<file path="src/rtl/instr_sequencer_pkg.sv">
// instr_sequencer_pkg: opcode constants, instruction field positions and sequencer states.
package instr_sequencer_pkg;
    localparam logic [3:0] OP_HALT = 4'hF;
    localparam logic [3:0] OP_LOOP = 4'hE;
    localparam logic [3:0] OP_ENDL = 4'hD;
    localparam int OPC_MSB = 15;
    localparam int OPC_LSB = 12;
    localparam int CNT_MSB = 7;
    localparam int CNT_LSB = 0;
    localparam int CNT_WIDTH = CNT_MSB - CNT_LSB + 1;
    typedef enum logic [1:0] {S_IDLE, S_FETCH, S_DECODE, S_ISSUE} state_t;
endpackage

</file>
<file path="src/rtl/instr_sequencer_loop_ctrl.sv">
// loop_ctrl: single-level hardware loop registers (return address, remaining count, active flag).
module loop_ctrl #(
    parameter int ADDR_WIDTH = 8,
    parameter int CNT_WIDTH  = 8
) (
    input  logic                  clock,
    input  logic                  reset,
    input  logic                  set,
    input  logic                  dec,
    input  logic                  clear,
    input  logic [ADDR_WIDTH-1:0] set_start,
    input  logic [CNT_WIDTH-1:0]  set_cnt,
    output logic [ADDR_WIDTH-1:0] loop_start,
    output logic [CNT_WIDTH-1:0]  loop_cnt,
    output logic                  loop_active,
    output logic                  loop_more
);
    // counts 0 and 1 both fall through on the first ENDL
    assign loop_more = loop_cnt > CNT_WIDTH'(1);
    always_ff @(posedge clock or posedge reset) begin
        if (reset) begin
            loop_start  <= '0;
            loop_cnt    <= '0;
            loop_active <= 1'b0;
        end else if (set) begin
            loop_start  <= set_start;
            loop_cnt    <= set_cnt;
            loop_active <= 1'b1;
        end else if (dec) begin
            loop_cnt <= loop_cnt - 1'b1;
        end else if (clear) begin
            loop_cnt    <= '0;
            loop_active <= 1'b0;
        end
    end
endmodule

</file>
<file path="src/rtl/instr_sequencer.sv">
// instr_sequencer: fetches from a synchronous instruction memory, runs HALT/LOOP/ENDL
// internally and issues every other instruction over a valid/ready handshake.
module instr_sequencer
    import instr_sequencer_pkg::*;
#(
    parameter int ADDR_WIDTH  = 8,
    parameter int INSTR_WIDTH = 16
) (
    input  logic                   clock,
    input  logic                   reset,
    input  logic                   start,
    input  logic [ADDR_WIDTH-1:0]  start_addr,
    output logic                   imem_rd_en,
    output logic [ADDR_WIDTH-1:0]  imem_addr,
    input  logic [INSTR_WIDTH-1:0] imem_data,
    output logic [INSTR_WIDTH-1:0] instr_out,
    output logic                   instr_valid,
    input  logic                   instr_ready,
    output logic                   busy,
    output logic                   done,
    output logic                   error,
    output logic [ADDR_WIDTH-1:0]  pc_out
);
    state_t state;
    logic [ADDR_WIDTH-1:0] pc, pc_next, loop_start;
    logic [CNT_WIDTH-1:0] loop_cnt;
    logic [3:0] op;
    logic loop_active, loop_more, in_decode, is_halt, is_loop, is_endl, fault;

    assign op        = imem_data[OPC_MSB:OPC_LSB];
    assign pc_next   = pc + 1'b1;
    assign in_decode = state == S_DECODE;
    assign is_halt   = in_decode && op == OP_HALT;
    assign is_loop   = in_decode && op == OP_LOOP;
    assign is_endl   = in_decode && op == OP_ENDL;
    assign fault     = (is_loop && loop_active) || (is_endl && !loop_active);
    // done is decoded straight from the memory word so it lands in the DECODE cycle
    assign done        = is_halt || fault;
    assign busy        = state != S_IDLE;
    assign imem_rd_en  = state == S_FETCH;
    assign imem_addr   = pc;
    assign instr_valid = state == S_ISSUE;
    assign pc_out      = pc;

    loop_ctrl #(.ADDR_WIDTH(ADDR_WIDTH), .CNT_WIDTH(CNT_WIDTH)) u_loop_ctrl (
        .clock      (clock),
        .reset      (reset),
        .set        (is_loop && !loop_active),
        .dec        (is_endl && loop_active && loop_more),
        .clear      ((is_endl && loop_active && !loop_more) || (state == S_IDLE && start)),
        .set_start  (pc_next),
        .set_cnt    (imem_data[CNT_MSB:CNT_LSB]),
        .loop_start (loop_start),
        .loop_cnt   (loop_cnt),
        .loop_active(loop_active),
        .loop_more  (loop_more)
    );

    always_ff @(posedge clock or posedge reset) begin
        if (reset) begin
            state     <= S_IDLE;
            pc        <= '0;
            instr_out <= '0;
            error     <= 1'b0;
        end else begin
            case (state)
                S_IDLE: if (start) begin
                    pc    <= start_addr;
                    error <= 1'b0;
                    state <= S_FETCH;
                end
                S_FETCH: state <= S_DECODE;
                S_DECODE: begin
                    if (fault) begin
                        error <= 1'b1;
                        state <= S_IDLE;
                    end else if (is_halt) begin
                        state <= S_IDLE;
                    end else if (is_loop) begin
                        pc    <= pc_next;
                        state <= S_FETCH;
                    end else if (is_endl) begin
                        pc    <= loop_more ? loop_start : pc_next;
                        state <= S_FETCH;
                    end else begin
                        instr_out <= imem_data;
                        state     <= S_ISSUE;
                    end
                end
                S_ISSUE: if (instr_ready) begin
                    pc    <= pc_next;
                    state <= S_FETCH;
                end
                default: state <= S_IDLE;
            endcase
        end
    end
endmodule

</file>
<file path="config.mk">
export PLATFORM = asap7
export DESIGN_NAME = instr_sequencer
export DESIGN_NICKNAME = d
export VERILOG_FILES = /design/src/rtl/instr_sequencer_pkg.sv /design/src/rtl/instr_sequencer_loop_ctrl.sv /design/src/rtl/instr_sequencer.sv
export SDC_FILE = /design/constraint.sdc
export NUM_CORES = 1
export LEC_CHECK = 0
export BUFFER_PORTS_ARGS = -buffer_cell BUFx4_ASAP7_75t_R
export CAP_MARGIN = 20
export CORE_UTILIZATION = 50
export CORNER = BC
export DETAILED_ROUTE_END_ITERATION = 8
export GPL_TIMING_DRIVEN = 0
export PLACE_DENSITY = 0.84
export SLEW_MARGIN = 20
export SYNTH_ARGS = -nofsm -noshare
export SYNTH_HDL_FRONTEND = slang
export SYNTH_SLANG_ARGS = --single-unit
</file>
<file path="constraint.sdc">
# times in ps, capacitances in fF
create_clock -name clock -period 210 [get_ports clock]
set_clock_uncertainty 5 [all_clocks]
set_input_delay 31.5 -clock clock [delete_from_list [all_inputs] [get_ports clock]]
set_output_delay 31.5 -clock clock [all_outputs]
set_load 2 [all_outputs]
</file>
==> flow_summary_export.csv, run 1 <==
group,metric,value,unit
die,io_pins,65,
synthesis,synth.most_common_cell,"INVx1",
sta,period_needed,207.6,ps
die,start_util,51.01,%
clock_network,clkLatencyLatePin,41,ps
critical_path,reg2reg_setup_slack,6,ps
finish,drive_above_1_share,41.87,%
sta,fin_crit_sh,98.87,%
sta,fmax,4.816,GHz
sta,rsz0062_at_grt,"true",
outcome,status,"finished, final reports clean",
global_routing,grt_max_degree,17,
sta,relSlewSlack,68.13,%
drt,first_pass_iters,3,
sta,timing.final.ws_setup,2.363,ps
pwr,ir_drop,8674,uV
clock_network,cts_max_path_buffers,2,
clock_network,clk_pin_slew_worst_paths,32,ps
clock_network,root_buffer,"BUFx2",
drt,wl_per_cell,1.655,microns
synthesis,synth-seq-cells,44,
critical_path,critical_path.max_fanout,4,
global_routing,grt_pass1_vias,2754,
finish,multi_input_area,17.57,sq um
drt,drt-initial-drc-count,53,
die,row_count,32,
finish,nFillCells,373,
sta,final-max-slew-violation-count,0,
drt,dr_wl_m4,81,microns
drt,drt_wl_total,778,microns
clock_network,clock_sinks,44,
global_routing,grt_use_total,8.378,%
place,pre_cts_slack,-12.12,ps
drt,wl_m2,284,microns
pwr,power_leakage,27.89,nW
synthesis,synth_ff_type,"DFFASRHQNx1",
finish,fin_nets,433,
sta,worstMarginPinSlew,102.0,ps
sta,hold_violations,0,
finish,antenna_cells,0,
critical_path,crit_path_end_kind,"primary output",
place,dpl.cell_count,447,
synthesis,syn_area_per_cell,0.1398,sq um
drt,vias,3053,
critical_path,required,174,ps
place,port_buffers,64,
clock_network,tritoncts,"done",
flow_run,drv_cap,0,
pwr,total_power,0.002272,W
min_path,min_path_type,"primary input to register",
sta,setup_viol,0,
critical_path,arrival,171,ps
global_routing,grt-ovfl-total,0,
drt,drc_errors,0,
synthesis,yosys.area.top_type,"DFFASRHQNx1",
synthesis,netlist_area,38.32,sq um
drt,routed_via_density,6.496,
clock_network,htree_levels,2,
drt,postRouteAntennaNets,0,
die,die-area,115.6,sq um
drt,wl_m3,374,microns
synthesis,ys_seq_area_share,43.53,%
place,place_congestion,0.5521,
synthesis,synth_area_leaders,"DFFASRHQNx1, NAND2x1, OA21x2, INVx1, AOI22x1",
finish,seq_area,16.68,sq um
finish,area_growth,33.49,%
synthesis,synthTopCellsByCount,"INVx1, DFFASRHQNx1, NAND2x1",
synthesis,async_flop_share,100.0,%
finish,final-instance-count-excl-fill,470,
pwr,p_per_area,44430,mW/mm^2
synthesis,yosysUniqueCellTypes,39,
synthesis,yosysWarnings,1,
critical_path,path_class,"register to primary output",
place,post-dp-hpwl,599,microns
synthesis,synth_cells,274,
global_routing,grt_pass1_wl,1255,microns
die,fp.coreArea,75.12,sq um
synthesis,synth_top_area_share,43.53,%
die,dieWidth,10.75,microns
die,die_h,10.75,microns
clock_network,cts_inserted_buffers,5,
critical_path,cp-start-kind,"register",
per-layer routing:
| layer | part of all wire, % | vias up | track usage [%] |
|---|---|---|---|
| M1 | - | 1127 | - |
| M2 | 37 | 1671 | 19.06 |
| M3 | 48 | 212 | 16.70 |
| M4 | 10 | 43 | 2.654 |
| M5 | 4.8 | 0 | 2.646 |
| M6 | 0 | 0 | 0 |
| M7 | 0 | - | 0 |
cells by family (layout without fill, tap and decap cells):
logic type / count (synthesis) / in the layout / share of synthesized area (%)
and+or+nand+nor: 74 / 74 / 18.26
other: 1 / 44 / 0.1142
xor gates and xnor gates: 9 / 9 / 3.805
DFF: 44 / 44 / 43.53
buffers and inverters: 71 / 160 / 10.65
AOI/OAI and AO/OA: 75 / 75 / 23.63
worst max-delay path, stage by stage (launching register included):
cell	delay (ps)
DFFASRHQNx1	56
AND2x2	21
AO21x1	20
AND2x2	20
BUFx6f	13
placed cells by master, fill, tap and decap left out, types with 2 or more instances in the layout:
cell type,Yosys,layout
BUFx4,0,63
INVx1,48,47
DFFASRHQNx1,44,44
TIEHIx1,1,44
NAND2x1,31,31
BUFx2,16,30
OA21x2,26,26
AND2x2,11,11
AO21x1,10,10
AND3x1,9,9
AOI22x1,9,9
BUFx3,2,7
XNOR2x2,7,7
AO221x1,6,6
BUFx6f,2,5
AO32x1,5,5
AOI21x1,5,5
OR4x1,4,4
OR3x1,3,3
AND4x1,3,3
NOR2x1,4,3
OA22x2,3,3
AO222x2,3,3
INVx2,1,2
AND2x4,2,2
OAI21x1,2,2
AND5x1,2,2
AOI221x1,2,2
NAND3x1,2,2
BUFx10,0,2
final cells by class:
type                       count  area share, %
multi-input combinational    158          34.35
buffer                        21          3.677
sequential                    44          32.61
inverter                      49          4.247
tie                           44          3.763
clock buffer                   6          1.169
timing repair buffer          82          16.22
tap                           64          3.649
clock inverter                 2         0.3136
path summary, 6_finish.rpt:
kind                                                          start                               endpoint  depth (start not counted)
worst max register to register                 state[0]$_DFFE_PP0P_               imem_addr[5]$_DFFE_PP0P_                          7
worst max-delay path            u_loop_ctrl.loop_active$_DFFE_PP0P_                                   done                          4
max in group asynchronous                                     reset  u_loop_ctrl.loop_start[0]$_DFFE_PP0P_                          3
min in group asynchronous                                     reset               instr_out[3]$_DFFE_PP0P_                          2
worst min-delay path                                    instr_ready                   state[1]$_DFFE_PP0P_                          3
worst min register to register            instr_out[12]$_DFFE_PP0P_              instr_out[12]$_DFFE_PP0P_                          1
registers in the layout, indices dropped and copies added, names as in the netlist:
signal	cells
error	1
imem_addr	8
instr_out	16
state	2
u_loop_ctrl.loop_active	1
u_loop_ctrl.loop_cnt	8
u_loop_ctrl.loop_start	8
metrics by stage:
stage	TNS [ps]	util, %	hold slack, ps	cell area, sq um
floorplan	0	-	28.57	40.20
global placement	-94.69	64.69	34.30	48.60
detailed placement	-111.2	65.24	35.38	49.00
CTS	0	66.93	0.1718	50.27
global route	-2.767	68.09	0.1631	51.15
finish	0	68.09	2.479	51.15
what timing repair did:
item,4_1_cts,5_1_grt
pin swaps,2,0
gates resized for setup,2,3
setup buffers,4,2
hold buffers,1,9
endpoints found under the setup margin,23,17
endpoints found under the hold margin,1,9
power breakdown:
part | internal (W) | leakage (nW) | switching (W)
registers | 0.000527 | 5.18 | 0.000115
logic | 0.000785 | 22.2 | 0.000665
clock network | 0.0000710 | 0.560 | 0.000109
total | 0.00138 | 27.9 | 0.000890
No activity file was read; power rests on OpenSTA's default activity.
==> inputs of run 2 (changes only) <==
Settings changed: CORE_UTILIZATION 50 to 55, PLACE_DENSITY 0.84 to 0.87, REMOVE_ABC_BUFFERS set to 1.
Clock period 210 ps to 260 ps, I/O delays scaled along.
==> run 2 against run 1 <==
Hold slack better by 5.7 ps. Register-to-register slack better by 19 ps. Combinational power is 29% lower. Wire length is 7.1% lower. Global-route usage hardly changed. Worst setup slack better by 22 ps. Sequential power is 14% lower. Clock power is 18% lower. Sequential cell count stayed put. Largest cell class unchanged. Highest routed layer unchanged.
==> flow_summary_export.csv, run 2 (synthesis gave the netlist of run 1 again) <==
group,metric,value,unit
outcome,status,"finished, final reports clean",
min_path,min_path_type,"primary input to register",
place,post-dp-hpwl,537.4,microns
die,die_h,10.35,microns
critical_path,timing.rr.end,"imem_addr[5]$_DFFE_PP0P_",
sta,relSlewSlack,52.81,%
pwr,p_per_area,36360,mW/mm^2
critical_path,crit_slowest_cell,"DFFASRHQNx1",
drt,dr_wl_m4,60,microns
sta,fin_crit_sh,90.68,%
drt,wl_m3,362,microns
drt,drt_wl_total,723,microns
sta,rsz0062_at_grt,"false",
global_routing,grt_use_total,8.365,%
clock_network,cts_max_path_buffers,2,
clock_network,clkLatencyLatePin,41,ps
drt,wl_per_cell,1.689,microns
place,place_congestion,0.5619,
sta,fin_setup_tns,0,ps
sta,fmax,4.242,GHz
critical_path,reg2reg_setup_slack,24,ps
finish,largest_register_ffs,16,
clock_network,cts_inserted_buffers,5,
drt,wl_m2,257,microns
critical_path,crit_chain,"INVx1 > AOI211x1 > AO221x1 > AO221x1 > OA22x2",
die,start_util,56.88,%
finish,antenna_cells,0,
clock_network,clock_sinks,44,
pwr,power_leakage,24.78,nW
sta,fin_hold_ws,8.186,ps
min_path,min_from,"start_addr[3]",
global_routing,grt_pass1_vias,2637,
critical_path,cp-start-kind,"register",
place,pre_cts_slack,-28.63,ps
min_path,holdPathStages,3,
die,die-area,107.0,sq um
finish,layout_common_cells,"BUFx4, INVx1, DFFASRHQNx1, TIEHIx1, NAND2x1",
sta,worstMarginPinSlew,151.0,ps
critical_path,crit_path_end_kind,"register",
critical_path,slowest_delay,70,ps
drt,drc_errors,0,
global_routing,grt_max_degree,45,
die,dieWidth,10.35,microns
finish,drive_above_1_share,35.87,%
pwr,ir_drop,6832,uV
drt,first_pass_iters,3,
global_routing,grt_pass1_wl,1183,microns
critical_path,required,293,ps
critical_path,critical_path.max_fanout,9,
drt,vias,2733,
sta,hold_violations,0,
global_routing,grt-ovfl-total,0,
finish,nFillCells,355,
place,port_buffers,64,
finish,area_growth,23.86,%
die,row_count,30,
sta,period_needed,235.8,ps
die,io_pins,65,
sta,timing.final.ws_setup,24.24,ps
clock_network,cts_hold_buf,0,
finish,final-instance-count-excl-fill,428,
sta,setup_viol,0,
critical_path,arrival,269,ps
critical_path,reg2reg_from,"state[0]$_DFFE_PP0P_",
critical_path,path_common_cell,"AO221x1",
clock_network,htree_levels,2,
finish,fin_nets,395,
sta,final-max-slew-violation-count,0,
drt,postRouteAntennaNets,0,
min_path,hold_path_end,"imem_addr[3]$_DFFE_PP0P_",
flow_run,drv_cap,0,
clock_network,root_buffer,"BUFx2",
critical_path,rr_worst_depth,5,
critical_path,path_class,"register to register",
finish,final_common_cell,"BUFx4",
clock_network,clk_pin_slew_worst_paths,29,ps
clock_network,tritoncts,"done",
finish,top_register,"instr_out",
die,fp.coreArea,67.36,sq um
drt,routed_via_density,6.386,
drt,drt-initial-drc-count,69,
place,dpl.cell_count,419,
[run 2: cell count changes in the layout (fill, tap and decap cells not counted), moves of 2 or more]
cell	before	now
BUFx10	2	0
BUFx3	7	1
BUFx6f	5	0
BUFx2	30	5
[run 2: per-layer routing]
metal	share of wire (%)	GRT usage, %
M2	36	17.61
M7	0	0
M6	0	0
M3	50	17.13
M5	5.8	3.830
M4	8.3	2.417
[run 2: final cells by class]
cell class	count	area [sq um]	area share, %
Clock buffer	7	0.7144	1.505
Clock inverter	1	0.07290	0.1536
Inverter	49	2.172	4.578
Multi-Input combinational cell	158	17.53	36.93
Sequential cell	44	16.68	35.15
Tap cell	60	1.750	3.687
Tie cell	44	1.925	4.055
Timing Repair Buffer	65	6.619	13.95
[run 2: worst max-delay path by stage]
stage / depth (start not counted) / from / end
final: 5 / state[0]$_DFFE_PP0P_ / imem_addr[5]$_DFFE_PP0P_
after global routing: 5 / state[0]$_DFFE_PP0P_ / imem_addr[5]$_DFFE_PP0P_
after CTS: 5 / state[0]$_DFFE_PP0P_ / imem_addr[5]$_DFFE_PP0P_
after detailed placement: 5 / state[1]$_DFFE_PP0P_ / instr_out[4]$_DFFE_PP0P_
after global placement: 4 / state[1]$_DFFE_PP0P_ / instr_out[3]$_DFFE_PP0P_
after floorplan: 4 / state[1]$_DFFE_PP0P_ / instr_out[0]$_DFFE_PP0P_
[run 2: stage by stage]
stage	total power (W)	instance area (sq um)	utilization [%]
2_1_floorplan	0.001309	38.27	-
3_3_place_gp	0.001575	46.55	69.11
3_5_place_dp	0.001586	46.57	69.13
4_1_cts	0.001729	47.46	70.45
5_1_grt	0.001784	47.46	70.45
6_report	0.001725	47.46	70.45
[run 2: repair_timing]
item | in CTS | in global routing
setup endpoints to repair | 25 | 0
setup buffers | 1 | 0
gates resized for setup | 1 | 0
[run 2: where the power goes]
group	leakage, nW	switching, W	internal [W]
clock network	0.571	0.0000839	0.0000630
registers	5.18	0.000123	0.000426
logic	19.0	0.000477	0.000553
[run 2: worst max-delay path: cells and delay by family, from the launching register on]
| family | cells | cell delay [ps] |
|---|---|---|
| AOI/OAI and AO/OA | 4 | 127 |
| buffers and inverters | 1 | 26 |
| DFF | 1 | 70 |
==> inputs of run 3 (changes only) <==
Settings changed: ABC_AREA set to 1, CORE_UTILIZATION 55 to 60, PLACE_DENSITY 0.87 to 0.93.
==> run 3 against run 2 <==
Power is 8.5% higher. Hold slack got worse by 1.5 ps. Global-route usage increased by 0.39 points. Cell count grew 10%. Sequential share of layout area decreased by 3.1 points. Clock power barely moved. Wire length increased by 1.9%. Non-clock buffer count rose by 6. Critical endpoint is now done. Largest cell class unchanged.
==> flow_summary_export.csv, run 3 <==
group,metric,value,unit
die,fp.coreArea,67.36,sq um
finish,largest_register_ffs,16,
critical_path,cp-endpoint,"done",
critical_path,reg2reg_setup_slack,11,ps
die,start_util,62.27,%
outcome,status,"finished, final reports clean",
critical_path,timing.rr.end,"imem_addr[7]$_DFFE_PP0P_",
clock_network,clk_pin_slew_worst_paths,32,ps
finish,design_area,51.99,sq um
finish,area_growth,23.95,%
pwr,ir_drop,10510,uV
critical_path,reg2reg_from,"state[1]$_DFFE_PP0P_",
global_routing,grt_max_degree,34,
synthesis,synth.most_common_cell,"DFFASRHQNx1",
sta,period_needed,250.4,ps
clock_network,tritoncts,"done",
clock_network,clkLatencyLatePin,41,ps
synthesis,ys_seq_area_share,39.76,%
finish,layout_common_cells,"BUFx4, DFFASRHQNx1, TIEHIx1, INVx1, NOR2x1",
drt,first_pass_iters,2,
drt,drt_wl_total,737,microns
sta,worstMarginPinSlew,115.2,ps
drt,routed_via_density,6.180,
flow_run,drv_cap,0,
global_routing,grt-ovfl-total,0,
synthesis,synth-seq-cells,44,
finish,drive_above_1_share,30.58,%
sta,rsz0062_at_grt,"false",
finish,finish.utilization,77.19,%
clock_network,cts_hold_buf,0,
place,place_congestion,0.5403,
critical_path,required,216,ps
synthesis,async_flop_share,100.0,%
drt,postRouteAntennaNets,0,
clock_network,htree_levels,2,
global_routing,grt_use_total,8.753,%
place,port_buffers,64,
finish,fin_nets,439,
critical_path,path_class,"register to primary output",
drt,wl_m3,360,microns
critical_path,arrival,206,ps
die,io_pins,65,
drt,vias,2917,
clock_network,clock_sinks,44,
drt,drc_errors,0,
pwr,p_per_area,36010,mW/mm^2
min_path,min_path_type,"primary input to register",
critical_path,rr_worst_depth,9,
drt,dr_wl_m4,78,microns
critical_path,cp-start-kind,"register",
drt,wl_m2,254,microns
die,row_count,30,
global_routing,grt_pass1_wl,1246,microns
synthesis,synthTopCellsByCount,"DFFASRHQNx1, INVx1, NOR2x1",
synthesis,yosysWarnings,1,
sta,fin_crit_sh,96.32,%
clock_network,cts_inserted_buffers,5,
synthesis,synth_area_leaders,"DFFASRHQNx1, NOR2x1, OAI21x1, NAND2x1, AO21x1",
drt,drt-initial-drc-count,27,
place,place_area,50.80,sq um
die,die-area,107.4,sq um
synthesis,synth_top_area_share,39.76,%
die,die_h,10.36,microns
critical_path,crit_path_end_kind,"primary output",
place,post-dp-hpwl,567.2,microns
sta,setup_viol,0,
critical_path,critical_path.max_fanout,4,
critical_path,cp-startpoint,"state[1]$_DFFE_PP0P_",
sta,fmax,3.993,GHz
finish,antenna_cells,0,
synthesis,netlist_area,41.95,sq um
finish,top_register,"instr_out",
clock_network,cts_max_path_buffers,2,
synthesis,yosys.area.top_type,"DFFASRHQNx1",
drt,wl_per_cell,1.561,microns
sta,relSlewSlack,63.99,%
sta,final-max-slew-violation-count,0,
global_routing,grt_pass1_vias,2781,
pwr,power_leakage,27.46,nW
clock_network,root_buffer,"BUFx2",
drt,highest_layer,"M5",
finish,final_common_cell,"BUFx4",
synthesis,synth_ff_type,"DFFASRHQNx1",
sta,hold_violations,0,
synthesis,syn_area_per_cell,0.1366,sq um
synthesis,yosysUniqueCellTypes,31,
synthesis,synth_cells,307,
die,dieWidth,10.36,microns
[run 3: cell types whose count changed after synthesis, moves of 9 or more]
cell / previous run / this run
AO21x1: 10 / 25
NOR2x1: 4 / 40
NAND2x2: 0 / 10
AND2x2: 11 / 2
OAI21x1: 2 / 30
OA21x2: 26 / 5
[run 3: stage by stage]
step | setup WS, ps | setup TNS [ps] | hold slack, ps | total power (W) | std cells
5_1_grt | 1.336 | 0 | 3.563 | 0.001941 | 472
4_1_cts | 4.263 | 0 | 6.544 | 0.001873 | 471
2_1_floorplan | -15.63 | -117.2 | 31.59 | 0.001429 | 333
3_3_place_gp | -40.42 | -719.4 | 32.81 | 0.001703 | 457
6_report | 9.558 | 0 | 6.694 | 0.001872 | 472
3_5_place_dp | -43.34 | -799.5 | 33.28 | 0.001721 | 459
[run 3: cells by family (layout without fill, tap and decap cells)]
family          Yosys count  after routing  synth area share (%)
other cells               1             44                0.1043
buf+inv                  61            123                 8.968
xor+xnor                 10             10                 3.823
compound gates           77             77                 19.81
simple gates            114            114                 27.53
flops                    44             44                 39.76
[run 3: metal layers]
metal	up-vias	global-route usage, %
M7	-	0
M6	0	0
M5	0	3.946
M4	46	2.454
M3	186	17.10
M2	1573	19.51
M1	1112	-
[run 3: report_power, final]
| part | total (W) | switching, W | internal (W) |
|---|---|---|---|
| clock network | 0.000145 | 0.0000875 | 0.0000573 |
| logic | 0.00121 | 0.000663 | 0.000544 |
| registers | 0.000521 | 0.000102 | 0.000419 |
| total | 0.00187 | 0.000852 | 0.00102 |
[run 3: worst max-delay path: stages (launching register included)]
cell and delay, ps:
DFFASRHQNx1 55, INVx4 9, NAND2x2 14, NOR2x2 10, NAND2x2 19, NAND2x1 12, AO21x1 22, BUFx4 22
[run 3: worst min-delay path by stage]
stage | from | to | slack [ps] | depth (start not counted)
after floorplan | u_loop_ctrl.loop_start[7]$_DFFE_PP0P_ | u_loop_ctrl.loop_start[7]$_DFFE_PP0P_ | 32 | 1
after global placement | u_loop_ctrl.loop_start[7]$_DFFE_PP0P_ | u_loop_ctrl.loop_start[7]$_DFFE_PP0P_ | 33 | 1
after detailed placement | u_loop_ctrl.loop_start[7]$_DFFE_PP0P_ | u_loop_ctrl.loop_start[7]$_DFFE_PP0P_ | 33 | 1
after CTS | imem_data[10] | instr_out[10]$_DFFE_PP0P_ | 7 | 2
after global routing | imem_data[10] | instr_out[10]$_DFFE_PP0P_ | 4 | 2
final | imem_data[10] | instr_out[10]$_DFFE_PP0P_ | 7 | 2
[run 3: final cells by class]
type,instances,area (sq um)
multi-input cells,201,21.46
clock inverters,2,0.1604
flip-flops and latches,44,16.68
clock buffers,6,0.5978
tie cells,44,1.925
inverters,44,2.100
repair buffers,71,7.319
fillers,319,15.37
well taps,60,1.750
[run 3: timing repair]
item,CTS,global route
pin swaps,1,0
resized for setup,0,0
setup buffers,4,1
endpoints found under the setup margin,43,1
